`src/rtl/tdm_mux_pkg.sv`:
```
// tdm_mux_scan shared types.
// Mode codes and the FSM state encoding.
package tdm_mux_pkg;

  localparam logic MODE_FIXED = 1'b0;
  localparam logic MODE_SCAN  = 1'b1;

  typedef enum logic [1:0] {
    IDLE,
    LOAD,
    HOLD
  } state_e;

endpackage

```
`src/rtl/mux_nto1.sv`:
```
// Combinational N:1 selector over a packed bus.
// Out-of-range selects yield zero.
module mux_nto1 #(
  parameter  int WIDTH    = 8,
  parameter  int CHANNELS = 8,
  localparam int SEL_W    = $clog2(CHANNELS)
) (
  input  logic [CHANNELS*WIDTH-1:0] i_data,
  input  logic [SEL_W-1:0]          i_sel,
  output logic [WIDTH-1:0]          o_data
);

  // pick channel i_sel, zero when no channel matches
  always_comb begin
    o_data = '0;
    for (int k = 0; k < CHANNELS; k++) begin
      if (i_sel == SEL_W'(k)) begin
        o_data = i_data[k*WIDTH +: WIDTH];
      end
    end
  end

endmodule

```
`src/rtl/tdm_mux_scan.sv`:
```
// Registered N-channel mux: fixed select or round-robin
// scan over enabled channels, valid/ready output.
module tdm_mux_scan
  import tdm_mux_pkg::*;
#(
  parameter  int WIDTH    = 8,
  parameter  int CHANNELS = 8,
  localparam int SEL_W    = $clog2(CHANNELS)
) (
  input  logic                      clk,
  input  logic                      rst,
  input  logic [CHANNELS*WIDTH-1:0] data_in,
  input  logic [CHANNELS-1:0]       chan_en,
  input  logic                      mode,
  input  logic [SEL_W-1:0]          sel_in,
  input  logic                      run,
  output logic [WIDTH-1:0]          out_data,
  output logic [SEL_W-1:0]          out_chan,
  output logic                      out_valid,
  input  logic                      out_ready,
  output logic                      sel_err
);

  // Rotate the enable mask so ptr sits at bit 0, then take
  // the lowest set bit; result is {hit, absolute index}.
  function automatic logic [SEL_W:0] find_next(
    input logic [CHANNELS-1:0] en,
    input logic [SEL_W-1:0]    p
  );
    logic [SEL_W:0] res;
    int             idx;
    res = '0;
    for (int i = CHANNELS - 1; i >= 0; i--) begin
      idx = int'(p) + i;
      if (idx >= CHANNELS) begin
        idx = idx - CHANNELS;
      end
      if (en[SEL_W'(idx)]) begin
        res = {1'b1, SEL_W'(idx)};
      end
    end
    return res;
  endfunction

  state_e           r_state;
  logic [SEL_W-1:0] r_ptr;
  logic [WIDTH-1:0] r_out_data;
  logic [SEL_W-1:0] r_out_chan;
  logic             r_out_valid;
  logic             r_sel_err;

  logic [SEL_W:0]   w_scan;
  logic             w_scan_hit;
  logic [SEL_W-1:0] w_scan_idx;
  logic [SEL_W-1:0] w_ptr_nxt;
  logic             w_sel_ok;
  logic [SEL_W-1:0] w_mux_sel;
  logic [WIDTH-1:0] w_mux_data;

  assign w_scan     = find_next(chan_en, r_ptr);
  assign w_scan_hit = w_scan[SEL_W];
  assign w_scan_idx = w_scan[SEL_W-1:0];

  assign w_ptr_nxt =
    (w_scan_idx == SEL_W'(CHANNELS - 1)) ?
    '0 : w_scan_idx + SEL_W'(1);

  assign w_sel_ok =
    ({1'b0, sel_in} < (SEL_W+1)'(CHANNELS));

  assign w_mux_sel =
    (mode == MODE_SCAN) ? w_scan_idx : sel_in;

  mux_nto1 #(
    .WIDTH    (WIDTH),
    .CHANNELS (CHANNELS)
  ) u_mux (
    .i_data (data_in),
    .i_sel  (w_mux_sel),
    .o_data (w_mux_data)
  );

  // Control FSM with registered sample, channel and flags.
  always_ff @(posedge clk) begin
    if (rst) begin
      r_state     <= IDLE;
      r_ptr       <= '0;
      r_out_data  <= '0;
      r_out_chan  <= '0;
      r_out_valid <= 1'b0;
      r_sel_err   <= 1'b0;
    end else begin
      r_sel_err <= 1'b0;
      unique case (r_state)
        IDLE: begin
          r_out_valid <= 1'b0;
          if (run) begin
            r_state <= LOAD;
          end
        end
        LOAD: begin
          if (mode == MODE_FIXED) begin
            if (w_sel_ok) begin
              r_out_data  <= w_mux_data;
              r_out_chan  <= sel_in;
              r_out_valid <= 1'b1;
              r_state     <= HOLD;
            end else begin
              r_out_data  <= '0;
              r_out_valid <= 1'b0;
              r_sel_err   <= 1'b1;
            end
          end else if (w_scan_hit) begin
            r_out_data  <= w_mux_data;
            r_out_chan  <= w_scan_idx;
            r_out_valid <= 1'b1;
            r_ptr       <= w_ptr_nxt;
            r_state     <= HOLD;
          end else begin
            r_out_valid <= 1'b0;
          end
        end
        HOLD: begin
          if (out_ready) begin
            r_out_valid <= 1'b0;
            r_state     <= run ? LOAD : IDLE;
          end
        end
        default: begin
          r_out_valid <= 1'b0;
          r_state     <= IDLE;
        end
      endcase
    end
  end

  assign out_data  = r_out_data;
  assign out_chan  = r_out_chan;
  assign out_valid = r_out_valid;
  assign sel_err   = r_sel_err;

endmodule
```
`config.mk`:
```
export PLATFORM = asap7
export DESIGN_NAME = tdm_mux_scan
export DESIGN_NICKNAME = d
export VERILOG_FILES = /design/src/rtl/tdm_mux_pkg.sv /design/src/rtl/mux_nto1.sv /design/src/rtl/tdm_mux_scan.sv
export SDC_FILE = /design/constraint.sdc
export NUM_CORES = 1
export LEC_CHECK = 0
export ABC_AREA = 0
export BUFFER_PORTS_ARGS = -buffer_cell BUFx2_ASAP7_75t_R
export CORE_MARGIN = 1.5
export CORE_UTILIZATION = 42
export CORNER = WC
export DETAILED_ROUTE_END_ITERATION = 7
export PLACE_DENSITY = 0.68
export SKIP_LAST_GASP = 1
export SYNTH_ARGS = -nofsm -noshare
export SYNTH_HDL_FRONTEND = slang
export SYNTH_SLANG_ARGS = --single-unit
```
`constraint.sdc`:
```
# times in ps, capacitances in fF
create_clock -name clk -period 839 [get_ports clk]
set_clock_uncertainty 15 [all_clocks]
set_input_delay 83.9 -clock clk [delete_from_list [all_inputs] [get_ports clk]]
set_output_delay 83.9 -clock clk [all_outputs]
set_load 5 [all_outputs]
```
==> run summary, run 1 <==
Final estimated routing congestion in global placement: 0.573. TritonCTS built the clock tree. The area share of the largest cell type after synthesis is 12.1%.

The tools report the power share of the sequential group as 21.2%. The number of global-route vias before repair was 3589. Dividing the detail-routed via count by the number of cells gives 7.80.

The critical path arrival is 801 ps, and the total CTS buffers is 3. For the finished layout, the period the worst path requires is 768 ps. The capture instance of the worst register-to-register path is out_data[3]. Setup repair after global routing left no endpoint under its margin. The mean area per synthesized cell was 0.116 sq um. Across all layers, the routed design uses 3883 vias. Sequential cells were found to cover 12.1% of the synthesized design area. The run finished with clean final reports. In the routed design, unresolved DRC markers number 0. The longest clock path from root to sink contains 2 buffers.

STA puts the critical path data required time at 872 ps. Adding up every negative setup slack in the final design gives 0 ps. In this run the static leakage power is 558 nW. Synthesis-to-finish area growth: 17.0%. The post-route netlist has 52.1% of its cells at a drive strength greater than 1. The tools report the post-route standard cell area excluding fillers as 48.1 sq um.

The post-synthesis async set-or-reset flop share is 0%, and the final max-slew violation count is 0. The cell type contributing the most total cell area after synthesis is DFFHQNx1. The final wirelength is 1140 um. The M4 capacity usage during global routing is 1.94%.

The count of state elements after synthesis was 17. Yosys attributes the largest share of cell area to DFFHQNx1, OA211x2, OA21x2. The post-CTS clock slew at the launch and capture registers of the worst setup and hold paths was 54 ps; the worst reg-to-reg setup slack was 71 ps.

The measured slew at the worst slew-check pin came out at 168 ps. The count of cells resized by post-cts repair was 0; the synthesized area was 41.1 sq um. The tool flagged a number of max-cap violations equal to 0.

The final hold violation count was 0. The detailed-route wire length per cell works out to 2.28 um. The pin count of the biggest net entering global routing is 46, and the global router's overall resource usage is 7.90%. For the CTS H-tree depth, the log shows 1.

The tightest min-delay check is of the in2reg type. The total cell area at the placement stage was 47.4 sq um; the ratio of total power to cell area was 2150 nW/um^2. STA classifies the critical path endpoint as a flip-flop. The clock root buffer master was BUFx2. The achievable frequency came out at 1300 MHz. The repair_antennas step left the layout with diodes totalling 0.

Ranked by instance count, the synthesized netlist is headed by OA211x2, INVx1, OA21x2. Number of clock sinks seen by CTS: 17. Of the total power, the share spent switching nets is 38.0%.

Startpoint type of the worst setup path: a flip-flop. The run gives 93 as the boundary pin count. For the later-pin clock latency in the skew report, the log shows 69 ps.

Global routing consumed, on the M2 layer, 17.0% of the routing resources. The first global-routing pass estimated 1740 um of wire. The placement row count is 36. Reg-to-reg startpoint: r_ptr[0].

The tools report the relative slew slack as 47.4%. The tools report the number of warnings reported in the yosys synthesis log as 1. Synthesis instantiated 45 different standard cells from the library. In the final design database the tool counted 507 nets. The number of nets handed over by synthesis was 435.

Among all cell types in the netlist, the one instantiated most often is OA211x2. The HPWL after detailed placement is 933 um. By startpoint and endpoint, the worst setup path is classified as reg2reg. The total of hold buffers inserted after clock tree synthesis was 0. The number of input and output port buffers inserted works out to 91.

Most crowded layer after global routing: M2. In this run the horizontal extent of the chip is 12.9 um. Fraction of M3 tracks used by global routing: 16.3%. The core footprint is 96.1 sq um.

Of all nets on the critical path, the largest fanout is 45. For the final count of negative-setup-slack endpoints, the log shows 0. Per report_power, the clock group accounts for 18.2% of the total. After the first detailed-routing iteration, the DRC count stood at 136.

Of the available clock period, the critical path in the final layout requires 91.6%. The tools report the buffer count from post-CTS setup fixing as 0. Among all flip-flop cells after synthesis, the most frequent one is DFFHQNx1. For the maximum VDD drop, the log shows 0.00159 V. For this design the total switching power over the nets is 39.3 uW. The tools report the remaining global-route overflow as 0.

The run gives 63.7 uW as the internal power contribution. The length in cells of the worst reg-to-reg path was 11. Tracing the worst setup path back leads to its startpoint at r_ptr[0].

The effective utilization at floorplan is 42.8%, and the y dimension of the die is 12.9 um. The share of total power dissipated in combinational logic is 60.6%. The die covers 166 sq um. Following the worst setup path forward leads to its endpoint at out_data[3]. The first detailed-routing pass ran for 4 iterations.

The number of standard cells after synthesis is 355, and the remaining number of nets flagged by the antenna check after routing is 0.
## per-layer routing
| layer | vias to the layer above | wire (um) |
|---|---|---|
| M2 | 2035 | 389 |
| M3 | 279 | 544 |
| M7 | - | 0 |
| M5 | 0 | 82 |
| M1 | 1499 | - |
| M4 | 70 | 118 |
| M6 | 0 | 0 |
## logic make-up (layout without fill, tap and decap cells)
family	Yosys count	count (layout)	share of synthesized area (%)
other cells	1	1	0.106
compound gates	141	141	44.3
xor+xnor	6	6	2.34
buf+inv	61	132	10.8
simple gates	129	129	30.5
flops	17	17	12.1
## how the worst min path moves through the flow
stage	start	endpoint	slack, ps	cells past startpoint
floorplan	out_valid	out_valid	85	2
global placement	out_valid	out_valid	89	2
detailed placement	out_valid	out_valid	90	2
CTS	out_ready	r_state[1]	36	3
global route	out_ready	r_state[1]	36	3
finish	out_ready	r_state[1]	37	3
## power groups by stage
stage / sequential (mW) / combinational, mW / clock (mW)
3_5_place_dp: 0.0227 / 0.0624 / 0
6_report: 0.0219 / 0.0628 / 0.0189
3_3_place_gp: 0.0227 / 0.0621 / 0
4_1_cts: 0.0219 / 0.0626 / 0.0189
5_1_grt: 0.0220 / 0.0656 / 0.0195
2_1_floorplan: 0.0226 / 0.0533 / 0
## stage by stage
step                util, %  worst slack [ps]  power [mW]  hold slack [ps]  cells
finish                 50.1              70.5       0.104             37.3    498
global route           50.1              47.6       0.107             35.8    498
CTS                    50.1              79.6       0.103             36.0    498
detailed placement     49.4              89.0      0.0852             89.9    494
global placement       49.4              97.2      0.0848             89.2    494
floorplan                 -               154      0.0758             84.8    355
## worst max-delay path, stage by stage (launching register included)
cell,delay (ps)
DFFHQNx2,93
BUFx6f,58
NAND2x1,46
OA211x2,66
OA211x2,53
OR3x1,57
AOI21x1,34
AO221x1,92
AND3x2,82
AND3x1,51
AO221x1,47
OA31x2,39
## sequential cells by signal, indices dropped and copies added (netlist names)
name	count
out_chan	3
out_valid	1
out_data	8
r_ptr	3
r_state	2
## layout make-up
| type | count | area (sq um) |
|---|---|---|
| clock buffers | 4 | 0.656 |
| fillers | 540 | 48.0 |
| inverters | 30 | 1.34 |
| multi-input cells | 276 | 31.7 |
| flip-flops and latches | 17 | 4.97 |
| well taps | 72 | 2.10 |
| tie cells | 1 | 0.0437 |
| repair buffers | 98 | 7.30 |
## cells in the final DEF (no fill, tap or decap), drive strengths merged, types with 2 or more instances in the layout
master	count
OR4	10
NAND2	20
XOR2	2
AOI21	14
OA21	24
BUF	102
NOR3	4
OR2	6
OA211	36
OA31	9
AO21	14
AOI211	4
OR3	15
AND2	18
AOI22	6
AO22	6
AOI221	3
NOR2	7
AO222	3
INV	30
DFFHQN	17
AO211	3
XNOR2	4
AND3	20
AND5	2
OAI21	11
AO32	2
AO221	4
AND4	26
No activity file was read; power rests on OpenSTA's default activity.
==> run 2: changes to the inputs <==
==> constraint.sdc (replaced) <==
# times in ps, capacitances in fF
create_clock -name clk -period 790 [get_ports clk]
set_clock_uncertainty 15 [all_clocks]
set_input_delay 79 -clock clk [delete_from_list [all_inputs] [get_ports clk]]
set_output_delay 79 -clock clk [all_outputs]
set_load 5 [all_outputs]
==> run summary, run 2 (synthesis gave the netlist of run 1 again) <==
The worst setup path is captured at a flip-flop. The cell count after placement is 498 (+0.81%), and the y dimension of the die is 12.9 um (unchanged). The maximum VDD drop is 0.00163 V (+2.7%). The run gives 4 (unchanged) as the number of detailed-routing iterations run before antenna repair. The average via count per standard cell came out at 7.93 (+1.7%).

The core footprint is 96.1 sq um (unchanged), and the final wirelength is 1140 um (+0.62%). For the later-pin clock latency in the skew report, the log shows 70 ps (about the same). The global router's overall resource usage was 7.98% (+0.083 points); the count of cells resized by post-cts repair was 0 (unchanged). The logs give 1750 um (+0.92%) for the wire length of the first global-routing pass and 0.581 (+1.6%) for the final estimated routing congestion in global placement.

The width of the die was 12.9 um (unchanged); the post-CTS clock slew at the launch and capture registers of the worst setup and hold paths was 54 ps (about the same). The area growth from synthesis to layout is 17.5%. The run gives 0 (unchanged) as the antenna diode count.

The number of input and output port buffers inserted works out to 91 (unchanged). TritonCTS built the clock tree. The tools report the count of fill cells added during filler insertion as 545 (+0.93%). The tools report the detailed-route DRC error count as 0 (unchanged).

The run gives 93 (unchanged) as the boundary pin count. For the number of clock sinks seen by CTS, the log shows 17 (unchanged). The detailed-route wire length per cell is 2.27 um (-0.18%).

The number of global-route vias before repair was 3611 (+0.61%). The share of the core filled with cells is 50.3% (+0.23 points), and the measured slew at the worst slew-check pin is 166 ps (-2.08 ps). The number of cells in the finished layout apart from fillers was 502 (+0.80%); the proportion of layout cells with a drive suffix above 1 was 52.6% (+0.45 points).

The remaining number of nets flagged by the antenna check after routing is 0 (unchanged). For the total of hold buffers inserted after clock tree synthesis, the log shows 0 (unchanged). In this run the clock root is driven by a BUFx2. The ratio of total power to cell area is 2280 nW/um^2 (+5.7%). The relative slew slack came out at 48.0% (+0.65 points). For the leakage power, the log shows 560 nW (+0.41%). The final hold violation count is 0 (unchanged), and the CTS H-tree depth is 1 (unchanged). The run gives 40 (-13%) as the pin count of the biggest net entering global routing. The tools report the total vias in the final route as 3979 (+2.5%). The tools report the total of max-cap violations as 0 (unchanged).

Startpoint type of the worst setup path: a flip-flop. Setup repair after global routing left no endpoint under its margin. Leaving out fill and tap cells, the most frequent cell in the layout is BUFx2. Sum of negative setup slack: 0 ps (unchanged).

The tools report the total CTS buffers as 3 (unchanged). The final count of negative-setup-slack endpoints is 0 (unchanged), and the worst-case clock buffer depth is 2 (unchanged). The number of flip-flops in the largest register is 8 (unchanged). The run gives 843 ps (-29 ps) as the required arrival time at the worst endpoint. The tools report the detailed-placement wirelength estimate as 948 um (+1.6%).

The detailed router's first-iteration violation count was 150 (+10%); the effective utilization at floorplan was 42.8% (unchanged). For the remaining global-route overflow, the log shows 0 (unchanged). The shortest period the worst path allows is 767 ps (-0.995 ps). The final critical-path share of the clock period is 97.1% (+5.6 points). For the buffer count from post-CTS setup fixing, the log shows 0 (unchanged). The flow ran to the end, and the final reports show no timing, DRC or antenna violations.

Class of the tightest hold or removal check: in2reg. In the layout the commonest cells are BUFx2, OA211x2, INVx1. The maximum fanout along the worst path came out at 39 (-13%). The achievable frequency is 1300 MHz (+0.13%). The critical path in this run is classified as reg2reg. The final max-slew violation count was 0 (unchanged).

The critical path arrival is 820 ps (+19 ps), and the overall power after layout is 110 uW (+6.2%). The area enclosed by the die boundary is 166 sq um (unchanged), and the placement row count is 36 (unchanged). The number of nets in the layout was 511 (+0.79%).
-- run 2: changes by cell type in the layout (fill, tap and decap cells not counted) --
cell,before,now
BUFx2,98,103
BUFx6f,2,1
-- run 2: critical path: stages, from the launching register on --
cell and delay (ps):
DFFHQNx2 94, BUFx6f 57, NAND2x1 44, OA211x2 65, OA211x2 54, OR3x1 57
AO221x2 64, AO221x1 72, BUFx2 49, AND4x2 29, OR5x1 72, OA31x2 46
OA31x2 36
-- run 2: metrics by stage --
step / worst slack [ps] / hold WS [ps] / instance area [sq um]
after floorplan: 105 / 84.8 / 41.1
after global placement: 51.2 / 88.9 / 47.7
after detailed placement: 45.2 / 86.9 / 47.7
after CTS: 33.8 / 31.5 / 48.3
after global routing: 8.55 / 29.8 / 48.3
final: 22.5 / 31.7 / 48.3
-- run 2: worst paths after layout --
| path | from | end | slack, ps | cells past startpoint |
|---|---|---|---|---|
| hold / removal | out_ready | r_state[1] | 32 | 3 |
| setup reg to reg | r_ptr[0] | out_data[1] | 23 | 12 |
| hold reg to reg | out_valid | out_valid | 89 | 2 |
| setup / recovery | r_ptr[0] | out_data[1] | 23 | 12 |
-- run 2: cell type report --
type / count / area, sq um / area share, %
clock buffers: 4 / 0.656 / 1.36
flip-flops and latches: 17 / 4.97 / 10.3
multi-input cells: 276 / 31.7 / 65.6
tie cells: 1 / 0.0437 / 0.0905
well taps: 72 / 2.10 / 4.35
inverters: 30 / 1.34 / 2.78
repair buffers: 102 / 7.52 / 15.6
-- run 2: metal layers --
layer | up-vias | GRT usage, % | wire length, um
M7 | - | 0 | 0
M6 | 0 | 0 | 0
M5 | 0 | 3.59 | 98
M4 | 86 | 1.60 | 117
M3 | 295 | 16.0 | 541
M2 | 2091 | 17.6 | 384
M1 | 1507 | - | -
-- run 2: power breakdown --
part | internal [mW] | switching, mW | total, mW
combinational | 0.0329 | 0.0333 | 0.0666
sequential | 0.0220 | 0.00129 | 0.0234
clock | 0.0130 | 0.00701 | 0.0200
==> run 3: changes to the inputs <==
--- a/config.mk
+++ b/config.mk
@@ -7,7 +7,6 @@
 export LEC_CHECK = 0
 export ABC_AREA = 0
 export BUFFER_PORTS_ARGS = -buffer_cell BUFx2_ASAP7_75t_R
-export CORE_MARGIN = 1.5
 export CORE_UTILIZATION = 42
 export CORNER = WC
 export DETAILED_ROUTE_END_ITERATION = 7
==> run summary, run 3 (synthesis gave the netlist of run 1 again) <==
The run gives 0 (unchanged) as the total of max-cap violations. The number of nets in the layout was 510 (-0.20%); the area enclosed by the die boundary was 141 sq um (-15%). The final estimated routing congestion in global placement was 0.596 (+2.6%). The slowest stage of the critical path is the DFFHQNx2 cell. The required arrival time at the worst endpoint was 845 ps (+2 ps).

The tree is rooted in a BUFx2. The detailed-route DRC error count was 0 (unchanged); the length of routed M3 wiring was 549 um (+1.5%). The total of hold buffers inserted after clock tree synthesis was 0 (unchanged); the detailed-route wire length per cell was 2.18 um (-4.1%).

The wire length of the first global-routing pass was 1710 um (-2.3%). The final max-slew violation count was 0 (unchanged). Most common cell after layout, fill and taps aside: BUFx2. The run gives 2.00% (+0.39 points) as the M4 capacity usage during global routing. The total CTS buffers is 3 (unchanged), and the post-CTS clock slew at the launch and capture registers of the worst setup and hold paths is 55 ps (about the same).

The tools report the core footprint as 95.5 sq um (-0.55%). The most crowded layer after global routing was M3. The width of the die came out at 11.9 um (-7.8%). The routed length on M4 came out at 95 um (-19%). For the sum of negative setup slack, the log shows 0 ps (unchanged). The run gives 383 um (-0.26%) as the post-route M2 wirelength. The detailed-placement wirelength estimate was 903 um (-4.7%); the proportion of layout cells with a drive suffix above 1 was 52.4% (-0.11 points). The y dimension of the die was 11.9 um (-7.8%); the power dissipated by switching net loads was 42.0 uW (+1.0%). The path class of the tightest hold or removal check is in2reg.

For the worst-case clock buffer depth, the log shows 2 (unchanged). For the global router's overall resource usage, the log shows 9.34% (+1.4 points). The measured slew at the worst slew-check pin is 143 ps (-23.4 ps), and the final hold violation count is 0 (unchanged). The number of detailed-routing iterations run before antenna repair was 4 (unchanged). The tools report the fraction of power consumed by the clock network as 18.3% (about the same). The final count of negative-setup-slack endpoints is 0 (unchanged). Synthesis-to-finish area growth: 17.4% (about the same). For the achievable frequency, the log shows 1300 MHz (-0.34%). For the remaining global-route overflow, the log shows 0 (unchanged). The combinational cell fraction of total power was 60.7% (about the same); the maximum fanout along the worst path was 45 (+15%).

The logs give 110 uW (+0.46%) for the overall power after layout and 0 (unchanged) for the count of cells resized by post-cts repair. The power share of the sequential group was 21.0% (-0.2 points). Longest individual stage delay on the worst path: 100 ps (+6 ps). The post-route standard cell area excluding fillers is 48.3 sq um (about the same), and the shortest period the worst path allows is 770 ps (+2.63 ps). Boundary pin count: 93 (unchanged). The share of total power consumed by net switching was 38.0% (+0.22 points). Walking the worst path, the cells encountered are BUFx8 > INVx2 > AOI211x1 > OR3x1 > AND2x2 > OA211x2 > OA21x2 > OA211x2 > OR5x1 > OA31x2 > OA31x2. The run gives 0 (unchanged) as the remaining number of nets flagged by the antenna check after routing.

The startpoint type of the worst setup path is a flip-flop. The placement row count is 36 (unchanged), and the later-pin clock latency in the skew report is 70 ps (about the same). Total cell area at the placement stage: 47.6 sq um (-0.15%). For the total vias in the final route, the log shows 3870 (-2.7%).

By startpoint and endpoint, the worst setup path is classified as reg2reg. The tools report the maximum VDD drop as 0.00131 V (-20%). Setup repair after global routing left no endpoint under its margin.

Pin count of the biggest net entering global routing: 46 (+15%). The internal power contribution was 67.9 uW (+0.11%); the critical path arrival was 825 ps (+5 ps). Fraction of M3 tracks used by global routing: 20.7% (+4.8 points). TritonCTS built the clock tree.

For the buffer count from post-CTS setup fixing, the log shows 0 (unchanged). The final wirelength was 1090 um (-4.3%); the average via count per standard cell was 7.72 (-2.5%). The run finished with clean final reports. The number of global-route vias before repair was 3700 (+2.5%); the CTS H-tree depth was 1 (unchanged). The M2 layer usage reported by global route is 19.7% (+2.1 points). Leaving out fill and tap cells, the most frequent cells in the layout are BUFx2, OA211x2, INVx1. The number of clock sinks seen by CTS came out at 17 (unchanged). The number of flip-flops in the largest register works out to 8 (unchanged).

The run gives 559 nW (-0.27%) as the leakage power. For the effective utilization at floorplan, the log shows 43.0% (+0.24 points). The final-layout worst hold slack was 31.3 ps (-0.366 ps); the number of input and output port buffers inserted was 91 (unchanged). Final critical-path share of the clock period: 97.5% (+0.33 points). The tools report the detailed router's first-iteration violation count as 98 (-35%).

STA classifies the critical path endpoint as a flip-flop. The antenna diode count came out at 0 (unchanged). The tools report the relative slew slack as 55.3% (+7.3 points). The ratio of total power to cell area came out at 2290 nW/um^2 (+0.55%).
==> run 3: area by class of cell <==
type | instances | area, sq um
Sequential cell | 17 | 4.97
Multi-Input combinational cell | 276 | 31.7
Clock buffer | 4 | 0.656
Timing Repair Buffer | 101 | 7.48
Tie cell | 1 | 0.0437
Inverter | 30 | 1.34
Fill cell | 557 | 47.3
Tap cell | 72 | 2.10
==> run 3: routing by layer <==
layer  vias up  part of all wire, %
M5           0                  5.9
M2        2038                   35
M1        1505                    -
M3         252                   50
M4          75                  8.7
M7           -                    0
M6           0                    0
==> run 3: stage by stage <==
stage	util, %	std cells	setup slack [ps]
after global placement	49.8	497	42.7
after floorplan	-	355	105
after CTS	50.5	501	23.6
final	50.5	501	19.9
after detailed placement	49.8	497	34.7
after global routing	50.5	501	1.09
==> run 3: worst max-delay path: cells and delay by family, from the launching register on <==
family	cells	cell delay, ps
buffers and inverters	2	111
DFF	1	100
AOI/OAI and AO/OA	6	344
and+or+nand+nor	3	182
==> run 3: path summary, 6_finish.rpt <==
check             from     endpoint  slack, ps  depth (start not counted)
max           r_ptr[0]  out_data[1]         20                         11
min          out_ready   r_state[1]         31                          3
max reg2reg   r_ptr[0]  out_data[1]         20                         11
min reg2reg  out_valid    out_valid         91                          2
==> run 3: power groups by stage <==
stage          Sequential, mW  Combinational, mW  Clock [mW]
6_report               0.0232             0.0670      0.0203
5_1_grt                0.0233             0.0700      0.0209
4_1_cts                0.0232             0.0666      0.0203
3_5_place_dp           0.0241             0.0665           0
3_3_place_gp           0.0241             0.0660           0
2_1_floorplan          0.0240             0.0565           0
